[src/rtl/uart_pkg.sv]
// Shared UART definitions: FSM state codes (common to the transmitter and
// receiver) and 8N1 frame constants.
package uart_pkg;

    // State codes 0..10; codes 11..15 are never entered.
    typedef enum logic [3:0] {
        IDLE  = 4'd0,
        START = 4'd1,
        BIT_0 = 4'd2,
        BIT_1 = 4'd3,
        BIT_2 = 4'd4,
        BIT_3 = 4'd5,
        BIT_4 = 4'd6,
        BIT_5 = 4'd7,
        BIT_6 = 4'd8,
        BIT_7 = 4'd9,
        STOP  = 4'd10
    } uart_state_e;

    localparam uart_state_e STATE_LAST = STOP;

    localparam int unsigned DATA_BITS = 8;
    localparam int unsigned STOP_BITS = 1;

endpackage

[src/rtl/sync2.sv]
// Single-bit two-flop synchronizer with a configurable reset value.
module sync2 #(
    parameter logic RESET_VAL = 1'b1
) (
    input  logic i_clk,
    input  logic i_rst,
    input  logic i_d,
    output logic o_q
);

    logic r_meta;
    logic r_sync;

    // Two-stage capture of the asynchronous input.
    always_ff @(posedge i_clk) begin
        if (i_rst) begin
            r_meta <= RESET_VAL;
            r_sync <= RESET_VAL;
        end else begin
            r_meta <= i_d;
            r_sync <= r_meta;
        end
    end

    assign o_q = r_sync;

endmodule

[src/rtl/wbs_uart_rx.sv]
// Wishbone read-only UART receiver (8N1). Holds the most recent byte in a
// single-entry register; a newer byte overwrites an unread one.
// Optional macro UART_RX_FRAME_CHECK_EN: discard frames whose stop bit is 0.
module wbs_uart_rx
    import uart_pkg::*;
#(
    parameter int unsigned TICKS_PER_BAUD = 0
) (
    input  logic       wbs_clk_i,
    input  logic       wbs_rst_i,
    input  logic       wbs_stb_i,
    output logic       wbs_ack_o,
    output logic [7:0] wbs_dat_o,
    input  logic       uart_rx,
    output logic       uart_rx_ready
);

    localparam int unsigned CNT_W = (TICKS_PER_BAUD > 1) ? $clog2(TICKS_PER_BAUD) : 1;
    localparam logic [CNT_W-1:0] CNT_HALF = CNT_W'(TICKS_PER_BAUD / 2 - 1);
    localparam logic [CNT_W-1:0] CNT_FULL = CNT_W'(TICKS_PER_BAUD - 1);

    logic                 w_rx_s;
    uart_state_e          r_state;
    uart_state_e          w_state_next;
    logic [CNT_W-1:0]     r_baud_cnt;
    logic [CNT_W-1:0]     w_baud_cnt_next;
    logic                 w_shift_en;
    logic                 w_stop_done;
    logic                 w_load;
    logic                 w_read;
    logic [DATA_BITS-1:0] r_shift;
    logic [DATA_BITS-1:0] r_hold;
    logic                 r_rx_valid;
    logic                 r_ack;
    logic [7:0]           r_dat;

    sync2 #(
        .RESET_VAL (1'b1)
    ) u_sync2 (
        .i_clk (wbs_clk_i),
        .i_rst (wbs_rst_i),
        .i_d   (uart_rx),
        .o_q   (w_rx_s)
    );

    // Next-state decode: start qualification at mid start bit, then one
    // sample per bit period at mid bit.
    always_comb begin
        w_state_next = r_state;
        w_shift_en   = 1'b0;
        w_stop_done  = 1'b0;
        case (r_state)
            IDLE: begin
                if (!w_rx_s) begin
                    w_state_next = START;
                end
            end
            START: begin
                if (r_baud_cnt == CNT_HALF) begin
                    w_state_next = w_rx_s ? IDLE : BIT_0;
                end
            end
            BIT_0, BIT_1, BIT_2, BIT_3, BIT_4, BIT_5, BIT_6, BIT_7: begin
                if (r_baud_cnt == CNT_FULL) begin
                    w_shift_en   = 1'b1;
                    w_state_next = uart_state_e'(r_state + 4'd1);
                end
            end
            STOP: begin
                if (r_baud_cnt == CNT_FULL) begin
                    w_stop_done  = 1'b1;
                    w_state_next = IDLE;
                end
            end
            default: w_state_next = IDLE;
        endcase
    end

    // Counter restarts on every state change and idles at zero.
    always_comb begin
        w_baud_cnt_next = r_baud_cnt + CNT_W'(1);
        if ((w_state_next != r_state) || (r_state == IDLE)) begin
            w_baud_cnt_next = '0;
        end
    end

`ifdef UART_RX_FRAME_CHECK_EN
    assign w_load = w_stop_done && w_rx_s;
`else
    assign w_load = w_stop_done;
`endif

    assign w_read = wbs_stb_i && !r_ack;

    // FSM state register.
    always_ff @(posedge wbs_clk_i) begin
        if (wbs_rst_i) begin
            r_state <= IDLE;
        end else begin
            r_state <= w_state_next;
        end
    end

    // Bit-period counter and LSB-first shift register.
    always_ff @(posedge wbs_clk_i) begin
        if (wbs_rst_i) begin
            r_baud_cnt <= '0;
            r_shift    <= '0;
        end else begin
            r_baud_cnt <= w_baud_cnt_next;
            if (w_shift_en) begin
                r_shift <= {w_rx_s, r_shift[DATA_BITS-1:1]};
            end
        end
    end

    // Holding register; a load in the same cycle as a read-clear wins.
    always_ff @(posedge wbs_clk_i) begin
        if (wbs_rst_i) begin
            r_hold     <= '0;
            r_rx_valid <= 1'b0;
        end else if (w_load) begin
            r_hold     <= r_shift;
            r_rx_valid <= 1'b1;
        end else if (w_read) begin
            r_rx_valid <= 1'b0;
        end
    end

    // Bus response: one-cycle ack, data zero outside the ack cycle.
    always_ff @(posedge wbs_clk_i) begin
        if (wbs_rst_i) begin
            r_ack <= 1'b0;
            r_dat <= 8'h00;
        end else begin
            r_ack <= w_read;
            r_dat <= (w_read && r_rx_valid) ? r_hold : 8'h00;
        end
    end

    assign wbs_ack_o     = r_ack;
    assign wbs_dat_o     = r_dat;
    assign uart_rx_ready = r_rx_valid;

endmodule

[config.mk]
export PLATFORM = ihp-sg13g2
export DESIGN_NAME = wbs_uart_rx
export DESIGN_NICKNAME = d
export VERILOG_FILES = /design/src/rtl/uart_pkg.sv /design/src/rtl/sync2.sv /design/src/rtl/wbs_uart_rx.sv
export SDC_FILE = /design/constraint.sdc
export NUM_CORES = 1
export LEC_CHECK = 0
export BUFFER_PORTS_ARGS = -buffer_cell sg13g2_buf_4
export CAP_MARGIN = 20
export CORE_MARGIN = 20
export CORE_UTILIZATION = 45
export DETAILED_ROUTE_END_ITERATION = 8
export GPL_ROUTABILITY_DRIVEN = 1
export PLACE_DENSITY = 0.65
export SLEW_MARGIN = 15
export SYNTH_ARGS = -nofsm -noshare
export SYNTH_HDL_FRONTEND = slang
export SYNTH_SLANG_ARGS = --single-unit
[constraint.sdc]
create_clock -name wbs_clk_i -period 1.35 [get_ports wbs_clk_i]
set_clock_uncertainty 0.1 [all_clocks]
set_input_delay 0.0675 -clock wbs_clk_i [delete_from_list [all_inputs] [get_ports wbs_clk_i]]
set_output_delay 0.0675 -clock wbs_clk_i [all_outputs]
set_load 0.02 [all_outputs]
# Word-level counts from Yosys, hierarchy flattened
# Cells that the tools add are included.
[word_totals]
register_bits = 33
output_inout_bits = 10
word_cells = 43
[classes]
n_addsub = 2
n_eq_ne = 11
n_mux = 11
bitwise_logic = 1
reduce_logical = 9
[op_table]
columns = ["cell", "n"]
rows = [
  ["$eq 4x3->1 const B", 4],
  ["$mux 4", 4],
  ["$pmux 4 s4", 1],
  ["$eq 4x4->1 const B", 3],
  ["$eq 4x2->1 const B", 2],
  ["$reduce_or 8->1", 1],
  ["$mux 1", 5],
  ["$add 4x1->4 const B", 1],
  ["$eq 4x1->1 const B", 1],
  ["$logic_not 4->1", 1],
  ["$ne 4x4->1", 1],
  ["$reduce_or 2->1", 2],
  ["$logic_and 1x1->1", 2],
  ["$mux 2", 1],
  ["$reduce_bool 2->1", 1],
  ["$add 1x1->1 const B", 1],
  ["$logic_not 1->1", 1],
  ["$logic_or 1x1->1", 1],
  ["$not 1->1", 1],
]

# Logic depth before layout (Yosys ltp)
# Gate-level depths: netlist of run 1.
[depth]
word_depth = 6
depth_mapped = 6
depth_no_buf = 4

# By module
# A second synthesis of run 1 with hierarchy kept.
[unflattened]
hier_cells = 144
hier_area_um2 = 2732.5
[by_module_without_submodules]
columns = ["mod", "n_inst", "cells_each", "area_per_inst_um2"]
rows = [
  ["wbs_uart_rx", 1, 139, 2609.1],
  ["sync2", 1, 5, 123.4],
]

# Worst setup path after synthesis of run 1
# Ideal clock, no wire load.
[synth_timing]
kind = "reg-to-reg"
start = "reg r_state[1]"
end = "reg r_shift[5]"
arrival_ps = 743
t_required_ps = 1132
path_slack_ps = 388
path_stages_with_launch = 5
synth_period_minus_slack_ps = 962
path_cell_list = "dfrbpq_1 -> nor2_2 -> xnor2_1 -> nand2_2 -> mux2_1"
[synth_via]
elab_chain_cells = 3
word_cells_on_any_way = 10
cone_classes = "eq/ne (8); mux (1); reduce/logical (1)"
[synth_rtl]
columns = ["item", "line_no", "text"]
rows = [
  ["start, declared", "wbs_uart_rx.sv:23", "uart_state_e r_state;"],
  ["start signal, assigned", "wbs_uart_rx.sv:100", "r_state <= w_state_next;"],
  ["$eq 4x2->1 (tied with other cells)", "wbs_uart_rx.sv:52", "case (r_state)"],
  ["$reduce_or 8->1 (*)", "wbs_uart_rx.sv:52", ""],
  ["$mux 1 (*)", "wbs_uart_rx.sv:52", ""],
  ["end signal, assigned", "wbs_uart_rx.sv:112", "r_shift <= {w_rx_s, r_shift[DATA_BITS-1:1]};"],
  ["end, declared", "wbs_uart_rx.sv:31", "logic [DATA_BITS-1:0] r_shift;"],
]
# Mark *: on every way between the ends. The rest lies on a longest branch, timed or not.
# A chain may end at the register's enable or synchronous reset.

# Worst setup path after layout of run 1
[layout_timing]
start = "reg r_state[1]"
end = "reg r_shift[6]"
# Same word-level chain as after synthesis.

==> flow_summary_export.csv, run 1 <==
group,metric,value,unit
place,place_congestion,0.523,
floorplan,taps,0,
worst_setup_path,critPathMaxFanout,8,
sta,rsz0062_at_grt,"no",
worst_setup_path,path_class,"flip-flop to flip-flop",
floorplan,start_util,0.479,
power,power_frac_comb,0.025,
worst_setup_path,cp_cell_sequence,"nor2_2 -> xnor2_1 -> nand2_2 -> mux2_1",
yosys,yosys.area_share.simple,0.200,
route,totalWireLength,3.27,mm
clocking,cts.sinks,33,
power,peakVddDrop,5.33,mV
final_layout,layout-drive-gt1-share,0.133,
yosys,syn_area,2610,sq um
job,cap_violations,0,
route,drc,0,
worst_setup_path,path_buf_inv,0,
yosys,synth-compound-area-share,0.0709,
route,wire_per_inst,16.7,um
place,dp_cells,176,
global_route,overflow,0,
floorplan,die_h,116,um
power,powerDensity,582,nW/um^2
yosys,synthMuxAreaShare,0.0556,
global_route,grtUsagemetal2,0.0970,
global_route,grt_pass1_wl,5.58,mm
final_layout,n_antenna_cell,0,
sta,tns,0,ps
route,viasPerCell,4.95,
global_route,grt_use_total,0.0391,
final_layout,instances_no_fill,195,
yosys,ys_seq_elements,33,
clocking,cts_root_buf,"buf_4",
floorplan,row_count,19,
worst_setup_path,start_kind,"flip-flop",
place,portBuffers,13,
final_layout,syn2layout_area_growth,22.9,%
route,ant_nets,0,
worst_setup_path,max_stage_delay,250,ps
yosys,synth_top_cell_area_share,0.620,
worst_hold_path,hold_path_depth,1,
global_route,antenna_found_initial,0,
clocking,clock_path_buffers,2,
sta,finalHoldViolations,0,
global_route,grtUsagemetal3,0.0633,
clocking,cts_tree,"built",
global_route,grt_util_metal4,0,
power,finalPower,1.87,mW
floorplan,die_width,116,um
sta,finalCritPeriodShare,0.803,
sta,setup_slack,266,ps
floorplan,pin_count,14,
sta,fmax,923,MHz
worst_setup_path,cp.arrival,1090,ps
final_layout,nNetsFinal,194,
yosys,yosysWarnings,1,
worst_hold_path,hp-class,"flip-flop to flip-flop",
worst_setup_path,cp.depth,4,
global_route,grt_max_degree,9,
worst_setup_path,r2r_cells,4,
sta,slew_headroom,0.898,
yosys,netlist_top_cells_area,"dfrbpq_1 (62%), mux2_1 (5.6%), nand2_1 (5.0%)",
sta,period_needed,1080,ps
clocking,cts_max_level,3,
power,p_sw,264,uW
sta,worst_slew_pin_slew,255,ps
global_route,gr-max-usage-layer,"Metal2",
global_route,grt_pass1_vias,955,
route,drt_first_pass_iters,4,
worst_setup_path,crit_family,"simple AND/OR/NAND/NOR gates",
power,intPower,1.60,mW
floorplan,dieArea,13500,sq um
sta,drv_slew,0,
worst_setup_path,cpMaxStageDelayCell,"dfrbpq_1",
yosys,yosysSeqAreaShare,0.620,
yosys,syn_inst,131,
place,hpwl,2.47,mm
sta,drv_fanout,0,
clocking,clk_pin_slew,40,ps
power,switching_share,0.142,
worst_setup_path,cp-end-kind,"flip-flop",
place,place_ws,289,ps
power,sequentialPowerShare,0.711,
power,power_leakage,156,nW
clocking,insertion_delay,220,ps
floorplan,coreArea,5450,sq um
route,vias,965,
yosys,yosys.area.top_type,"dfrbpq_1",
sta,finalSetupViolCount,0,
worst_setup_path,cp.required,1350,ps
yosys,synth_xor_area_frac,0.0111,
yosys,ys_types,27,
final_layout,n_fill_cell,288,
route,drt_first_iter_violations,25,
power,pwr-share-clk,0.264,
clocking,cts_inserted_buffers,9,
yosys,synth_comb_area_leader,"simple AND/OR/NAND/NOR gates",
clocking,postCtsSetupRepairBufs,0,
yosys,synth_area_per_cell,19.9,sq um
outcome,outcome,"finished, final reports clean",
worst register-to-register path: stages, from the launching register on:
cell	delay, ps
dfrbpq_1	250
nor2_2	140
xnor2_1	120
nand2_2	180
mux2_1	180
metrics by stage:
| step | utilization | instance area, sq um | hold slack, ps |
|---|---|---|---|
| 4_1_cts | 0.589 | 3210 | 176 |
| 5_1_grt | 0.589 | 3210 | 184 |
| 2_1_floorplan | - | 2840 | 30.8 |
| 3_5_place_dp | 0.549 | 2990 | 138 |
| 6_report | 0.589 | 3210 | 172 |
| 3_3_place_gp | 0.549 | 2990 | 133 |
power groups by stage:
stage                     logic [mW]  clock network, mW  registers, mW
after floorplan               0.0301                  0           1.34
after global placement        0.0392                  0           1.34
after detailed placement      0.0402                  0           1.34
after CTS                     0.0457              0.511           1.33
after global routing          0.0531              0.557           1.32
final                         0.0468              0.493           1.33
layout make-up:
cell class	instances	area (sq um)	area share
timing repair buffer	23	290	0.0905
tie	33	240	0.0747
inverter	2	10.9	0.00340
clock inverter	7	38.1	0.0119
sequential	33	1620	0.504
multi-input combinational	88	880	0.274
clock buffer	9	131	0.0407
state kept, by name, summed over array words and instances, names as in the netlist:
signal,cells
wbs_ack_o,1
r_shift,8
wbs_dat_o,8
r_hold,8
u_sync2.o_q,1
uart_rx_ready,1
u_sync2.r_meta,1
r_state,4
r_baud_cnt,1
cells in the final DEF (no fill, tap or decap):
cell,synthesis,routed
a21o_1,3,3
a21oi_1,11,11
a221oi_1,2,2
and2_1,11,11
buf_1,2,6
buf_2,2,1
buf_4,1,22
dfrbpq_1,33,33
dlygate4sd3_1,0,3
inv_1,2,9
mux2_1,8,8
nand2_1,18,18
nand2_2,1,1
nand2b_1,5,5
nand3_1,1,1
nor2_1,4,4
nor2_2,1,1
nor2b_1,10,10
nor3_1,3,3
nor3_2,1,1
nor4_1,1,1
o21ai_1,2,2
or2_1,3,3
or3_1,1,1
tiehi,1,33
xnor2_1,1,1
xor2_1,1,1
logic make-up (layout without fill, tap and decap cells):
family,after synthesis,in the layout
muxes,8,8
buffers and inverters,9,41
xor gates and xnor gates,2,2
AOI/OAI and AO/OA,18,18
and+or+nand+nor,60,60
DFF,33,33
other,1,33
routing by layer:
layer / wire length (um) / share of wire
Metal5: 0 / 0
Metal4: 41 / 0.013
Metal3: 1510 / 0.46
Metal2: 1710 / 0.52
worst paths after layout:
path                   start            to  slack, ps
setup / recovery  r_state[1]    r_shift[6]        270
setup reg to reg  r_state[1]    r_shift[6]        270
hold reg to reg    r_hold[5]  wbs_dat_o[5]        170
hold / removal     r_hold[5]  wbs_dat_o[5]        170
what timing repair did:
item	CTS	global route
hold buffers	3	0
gates resized for setup	0	0
endpoints found under the hold margin	9	0
cells in the mapped netlist:
library cell,number
nor4_1,1
a21o_1,3
xnor2_1,1
o21ai_1,2
a21oi_1,11
nor3_1,3
buf_1,2
nand2_2,1
nor2_2,1
and2_1,11
inv_1,2
nor2b_1,10
dfrbpq_1,33
or2_1,3
nor3_2,1
nor2_1,4
mux2_1,8
nand2b_1,5
buf_2,2
buf_4,1
or3_1,1
buf_8,2
a221oi_1,2
nand3_1,1
tiehi,1
xor2_1,1
nand2_1,18
Power figures use the tool's default switching activity.
==> inputs of run 2 (changes only) <==
==> constraint.sdc (replaced) <==
create_clock -name wbs_clk_i -period 1.1 [get_ports wbs_clk_i]
set_clock_uncertainty 0.1 [all_clocks]
set_input_delay 0.055 -clock wbs_clk_i [delete_from_list [all_inputs] [get_ports wbs_clk_i]]
set_output_delay 0.055 -clock wbs_clk_i [all_outputs]
set_load 0.02 [all_outputs]
==> flow_summary_export.csv, run 2 (synthesized netlist as in run 1, its figures left out) <==
group,metric,value,unit
place,placed_area,3000,sq um
global_route,grt_use_total,0.0409,
worst_setup_path,startpoint,"r_state[2]",
final_layout,syn2layout_area_growth,25.5,%
worst_setup_path,cp.arrival,1030,ps
power,powerDensity,700,nW/um^2
final_layout,n_antenna_cell,0,
sta,finalCritPeriodShare,0.935,
clocking,cts_inserted_buffers,9,
sta,drv_fanout,0,
sta,rsz0062_at_grt,"no",
outcome,outcome,"finished, final reports clean",
final_layout,instances_no_fill,199,
clocking,clock_path_buffers,2,
sta,setup_slack,71.4,ps
floorplan,taps,0,
route,totalWireLength,3.58,mm
floorplan,start_util,0.479,
floorplan,coreArea,5450,sq um
route,drc,0,
clocking,cts_root_buf,"buf_4",
global_route,overflow,0,
sta,worst_slew_pin_slew,151,ps
worst_setup_path,cp-end-kind,"flip-flop",
final_layout,design_area,3270,sq um
worst_setup_path,critPathMaxFanout,8,
clocking,cts_tree,"built",
sta,tns,0,ps
final_layout,mostFrequentLayoutCells,"dfrbpq_1 (33), tiehi (33), buf_4 (22), nand2_1 (18)",
route,metal4WireLength,72,um
floorplan,pin_count,14,
floorplan,die_h,116,um
floorplan,row_count,19,
route,wire_per_inst,18.0,um
route,ant_nets,0,
job,cap_violations,0,
place,place_congestion,0.523,
global_route,antenna_found_initial,0,
final_layout,layout-drive-gt1-share,0.151,
worst_setup_path,cp.required,1100,ps
worst_setup_path,start_kind,"flip-flop",
sta,period_needed,1030,ps
global_route,grt_pass1_vias,1021,
final_layout,nNetsFinal,198,
global_route,grt_max_degree,9,
power,power_leakage,151,nW
place,portBuffers,13,
clocking,clk_pin_slew,40,ps
route,drt_first_iter_violations,50,
global_route,grt_pass1_wl,5.98,mm
clocking,insertion_delay,220,ps
place,place_ws,43.4,ps
clocking,cts_max_level,3,
power,peakVddDrop,4.83,mV
floorplan,dieArea,13500,sq um
worst_hold_path,worstHoldStart,"r_hold[0]",
worst_hold_path,hp-class,"flip-flop to flip-flop",
route,drt_first_pass_iters,4,
worst_setup_path,path_class,"flip-flop to flip-flop",
sta,drv_slew,0,
place,hpwl,2.67,mm
worst_setup_path,r2r_start,"r_state[2]",
floorplan,die_width,116,um
route,dr_wl_metal3,1.51,mm
sta,finalHoldViolations,0,
clocking,cts.sinks,33,
sta,slew_headroom,0.940,
route,viasPerCell,4.87,
sta,finalSetupViolCount,0,
sta,fmax,972,MHz
route,wl_metal2,2.00,mm
place,dp_cells,178,
route,vias,970,
==> run 2: metrics by stage <==
step	utilization	power (mW)	hold WS [ps]
2_1_floorplan	-	1.68	18.3
5_1_grt	0.601	2.37	183
6_report	0.601	2.29	168
3_3_place_gp	0.551	1.69	112
4_1_cts	0.591	2.32	172
3_5_place_dp	0.551	1.70	114
==> run 2: worst max-delay path, stage by stage (launching register included) <==
cell and delay (ps):
dfrbpq_1 240, nor2_2 140, xnor2_1 120, nand2_2 80
buf_8 100, mux2_1 130
==> run 2: area by class of cell <==
cell class,count,area (sq um)
clock inverter,7,38.1
fill,291,2170
sequential,33,1620
inverter,2,10.9
multi-input combinational,88,885
clock buffer,9,131
tie,33,240
timing repair buffer,27,354
==> run 2: path summary, 6_finish.rpt <==
path / endpoint / slack [ps] / depth (start not counted)
worst min register to register: wbs_dat_o[0] / 170 / 1
worst min-delay path: wbs_dat_o[0] / 170 / 1
worst max-delay path: r_shift[2] / 70 / 5
worst max register to register: r_shift[2] / 70 / 5
==> run 2: report_power, final <==
group | internal [mW] | switching (mW)
logic | 0.0241 | 0.0341
clock network | 0.318 | 0.290
registers | 1.62 | 0.00429
total | 1.97 | 0.328
==> run 2: routing by layer <==
metal   share of wire  up-vias  global-route usage
Metal3           0.42       13              0.0622
Metal2           0.56      403               0.107
Metal1              -      554                   -
Metal4          0.020        0                   0
Metal5              0        -                   0
==> run 2: timing repair <==
| action | 4_1_cts | 5_1_grt |
|---|---|---|
| hold endpoints to repair | 5 | 0 |
| hold buffers | 3 | 0 |
| endpoints found under the setup margin | 0 | 17 |
| gates resized for setup | 0 | 2 |
| setup buffers | 0 | 2 |
==> inputs of run 3 (changes only) <==
--- a/config.mk
+++ b/config.mk
@@ -12,6 +12,7 @@
 export DETAILED_ROUTE_END_ITERATION = 8
 export GPL_ROUTABILITY_DRIVEN = 1
 export PLACE_DENSITY = 0.65
+export REMOVE_ABC_BUFFERS = 1
 export SLEW_MARGIN = 15
 export SYNTH_ARGS = -nofsm -noshare
 export SYNTH_HDL_FRONTEND = slang
==> flow_summary_export.csv, run 3 (synthesized netlist as in run 1, its figures left out) <==
group,metric,value,unit
outcome,outcome,"finished, final reports clean",
power,pwr-share-clk,0.263,
final_layout,layout-drive-gt1-share,0.140,
floorplan,start_util,0.479,
clocking,cts_inserted_buffers,9,
power,power_frac_comb,0.025,
power,p_sw,322,uW
worst_setup_path,cp.required,1100,ps
clocking,cts_root_buf,"buf_4",
sta,finalHoldViolations,0,
power,intPower,1.97,mW
worst_setup_path,r2r_cells,5,
worst_setup_path,cp.arrival,1010,ps
sta,worst_hold_slack,171,ps
floorplan,dieArea,13500,sq um
final_layout,mostFrequentLayoutCells,"dfrbpq_1 (33), tiehi (33), buf_4 (23), nand2_1 (18)",
sta,slew_headroom,0.945,
final_layout,n_antenna_cell,0,
floorplan,die_h,116,um
sta,finalCritPeriodShare,0.922,
worst_setup_path,max_stage_delay,230,ps
floorplan,pin_count,14,
route,vias,962,
sta,setup_slack,85.3,ps
power,finalPower,2.29,mW
worst_setup_path,worstSetupEndpoint,"r_hold[0]",
sta,finalSetupViolCount,0,
worst_setup_path,start_kind,"flip-flop",
sta,drv_slew,0,
clocking,insertion_delay,220,ps
worst_setup_path,r2r_end,"r_hold[0]",
floorplan,die_width,116,um
floorplan,coreArea,5450,sq um
worst_setup_path,cp_cell_sequence,"nand2b_1 -> or3_1 -> buf_2 -> nand2_1 -> a21oi_1",
route,viasPerCell,4.81,
floorplan,taps,0,
job,cap_violations,0,
place,place_congestion,0.515,
power,switching_share,0.141,
route,drt_first_pass_iters,4,
floorplan,row_count,19,
worst_setup_path,crit_family,"simple AND/OR/NAND/NOR gates",
power,powerDensity,700,nW/um^2
worst_setup_path,cpMaxStageDelayCell,"dfrbpq_1",
place,place_ws,57.5,ps
power,power_leakage,153,nW
power,peakVddDrop,4.87,mV
place,hpwl,2.57,mm
global_route,overflow,0,
worst_setup_path,r2r_start,"r_state[2]",
route,drt_first_iter_violations,36,
global_route,antenna_found_initial,0,
worst_setup_path,cp-end-kind,"flip-flop",
global_route,grt_max_degree,9,
clocking,clk_pin_slew,40,ps
final_layout,nNetsFinal,199,
route,ant_nets,0,
sta,drv_fanout,0,
sta,worst_slew_pin_slew,138,ps
worst_setup_path,r2r_slack,90,ps
clocking,clock_path_buffers,2,
route,totalWireLength,3.37,mm
global_route,grt_use_total,0.0395,
worst_setup_path,path_buf_inv,1,
worst_setup_path,startpoint,"r_state[2]",
clocking,cts_tree,"built",
worst_setup_path,cp.depth,5,
worst_hold_path,hp-class,"flip-flop to flip-flop",
power,sequentialPowerShare,0.712,
clocking,cts.sinks,33,
sta,fmax,985,MHz
route,drc,0,
clocking,cts_max_level,3,
sta,period_needed,1010,ps
route,wire_per_inst,16.8,um
worst_setup_path,critPathMaxFanout,7,
worst_setup_path,path_class,"flip-flop to flip-flop",
global_route,grt_pass1_vias,1068,
global_route,grt_pass1_wl,5.80,mm
place,portBuffers,13,
final_layout,syn2layout_area_growth,25.2,%
-- run 3: cell type report --
class,instances,area [sq um]
clock buffer,9,131
clock inverter,7,38.1
fill,284,2180
inverter,2,10.9
multi-input combinational,88,880
sequential,33,1620
tie,33,240
timing repair buffer,28,350
-- run 3: worst reg2reg max path, stage by stage, from the launching register on --
cell and delay (ps):
dfrbpq_1 230, nand2b_1 150, or3_1 180, buf_2 120, nand2_1 50, a21oi_1 60
-- run 3: through the flow --
stage          std cells  setup TNS, ps   util  cell area (sq um)
2_1_floorplan        156              0      -               2750
3_3_place_gp         178              0  0.551               3000
3_5_place_dp         178              0  0.551               3000
4_1_cts              197              0  0.591               3220
5_1_grt              200          -3.56  0.600               3270
6_report             200              0  0.600               3270
-- run 3: worst min path at each step --
stage | startpoint | to | slack (ps) | cells after the start
5_1_grt | r_hold[5] | wbs_dat_o[5] | 190 | 1
4_1_cts | r_hold[6] | wbs_dat_o[6] | 170 | 1
6_report | r_hold[6] | wbs_dat_o[6] | 170 | 1
3_3_place_gp | wbs_rst_i | r_state[3] | 120 | 2
3_5_place_dp | wbs_rst_i | r_state[3] | 120 | 2
2_1_floorplan | wbs_rst_i | r_hold[0] | 8 | 1
-- run 3: timing repair --
item	in CTS	in global routing
hold endpoints to repair	7	0
resized for setup	0	1
hold buffers	3	0
setup endpoints to repair	0	15
setup buffers	0	3
-- run 3: metal layers --
layer   vias to the layer above  track usage  wire [um]
Metal5                        -            0          0
Metal1                      557            -          -
Metal4                        0            0         43
Metal3                       12       0.0643       1480
Metal2                      393       0.0977       1850
-- run 3: power groups by stage --
| stage | sequential, mW | combinational (mW) | clock [mW] |
|---|---|---|---|
| 2_1_floorplan | 1.65 | 0.0243 | 0 |
| 3_3_place_gp | 1.65 | 0.0477 | 0 |
| 3_5_place_dp | 1.65 | 0.0485 | 0 |
| 4_1_cts | 1.63 | 0.0553 | 0.627 |
| 5_1_grt | 1.63 | 0.0646 | 0.681 |
| 6_report | 1.63 | 0.0569 | 0.602 |
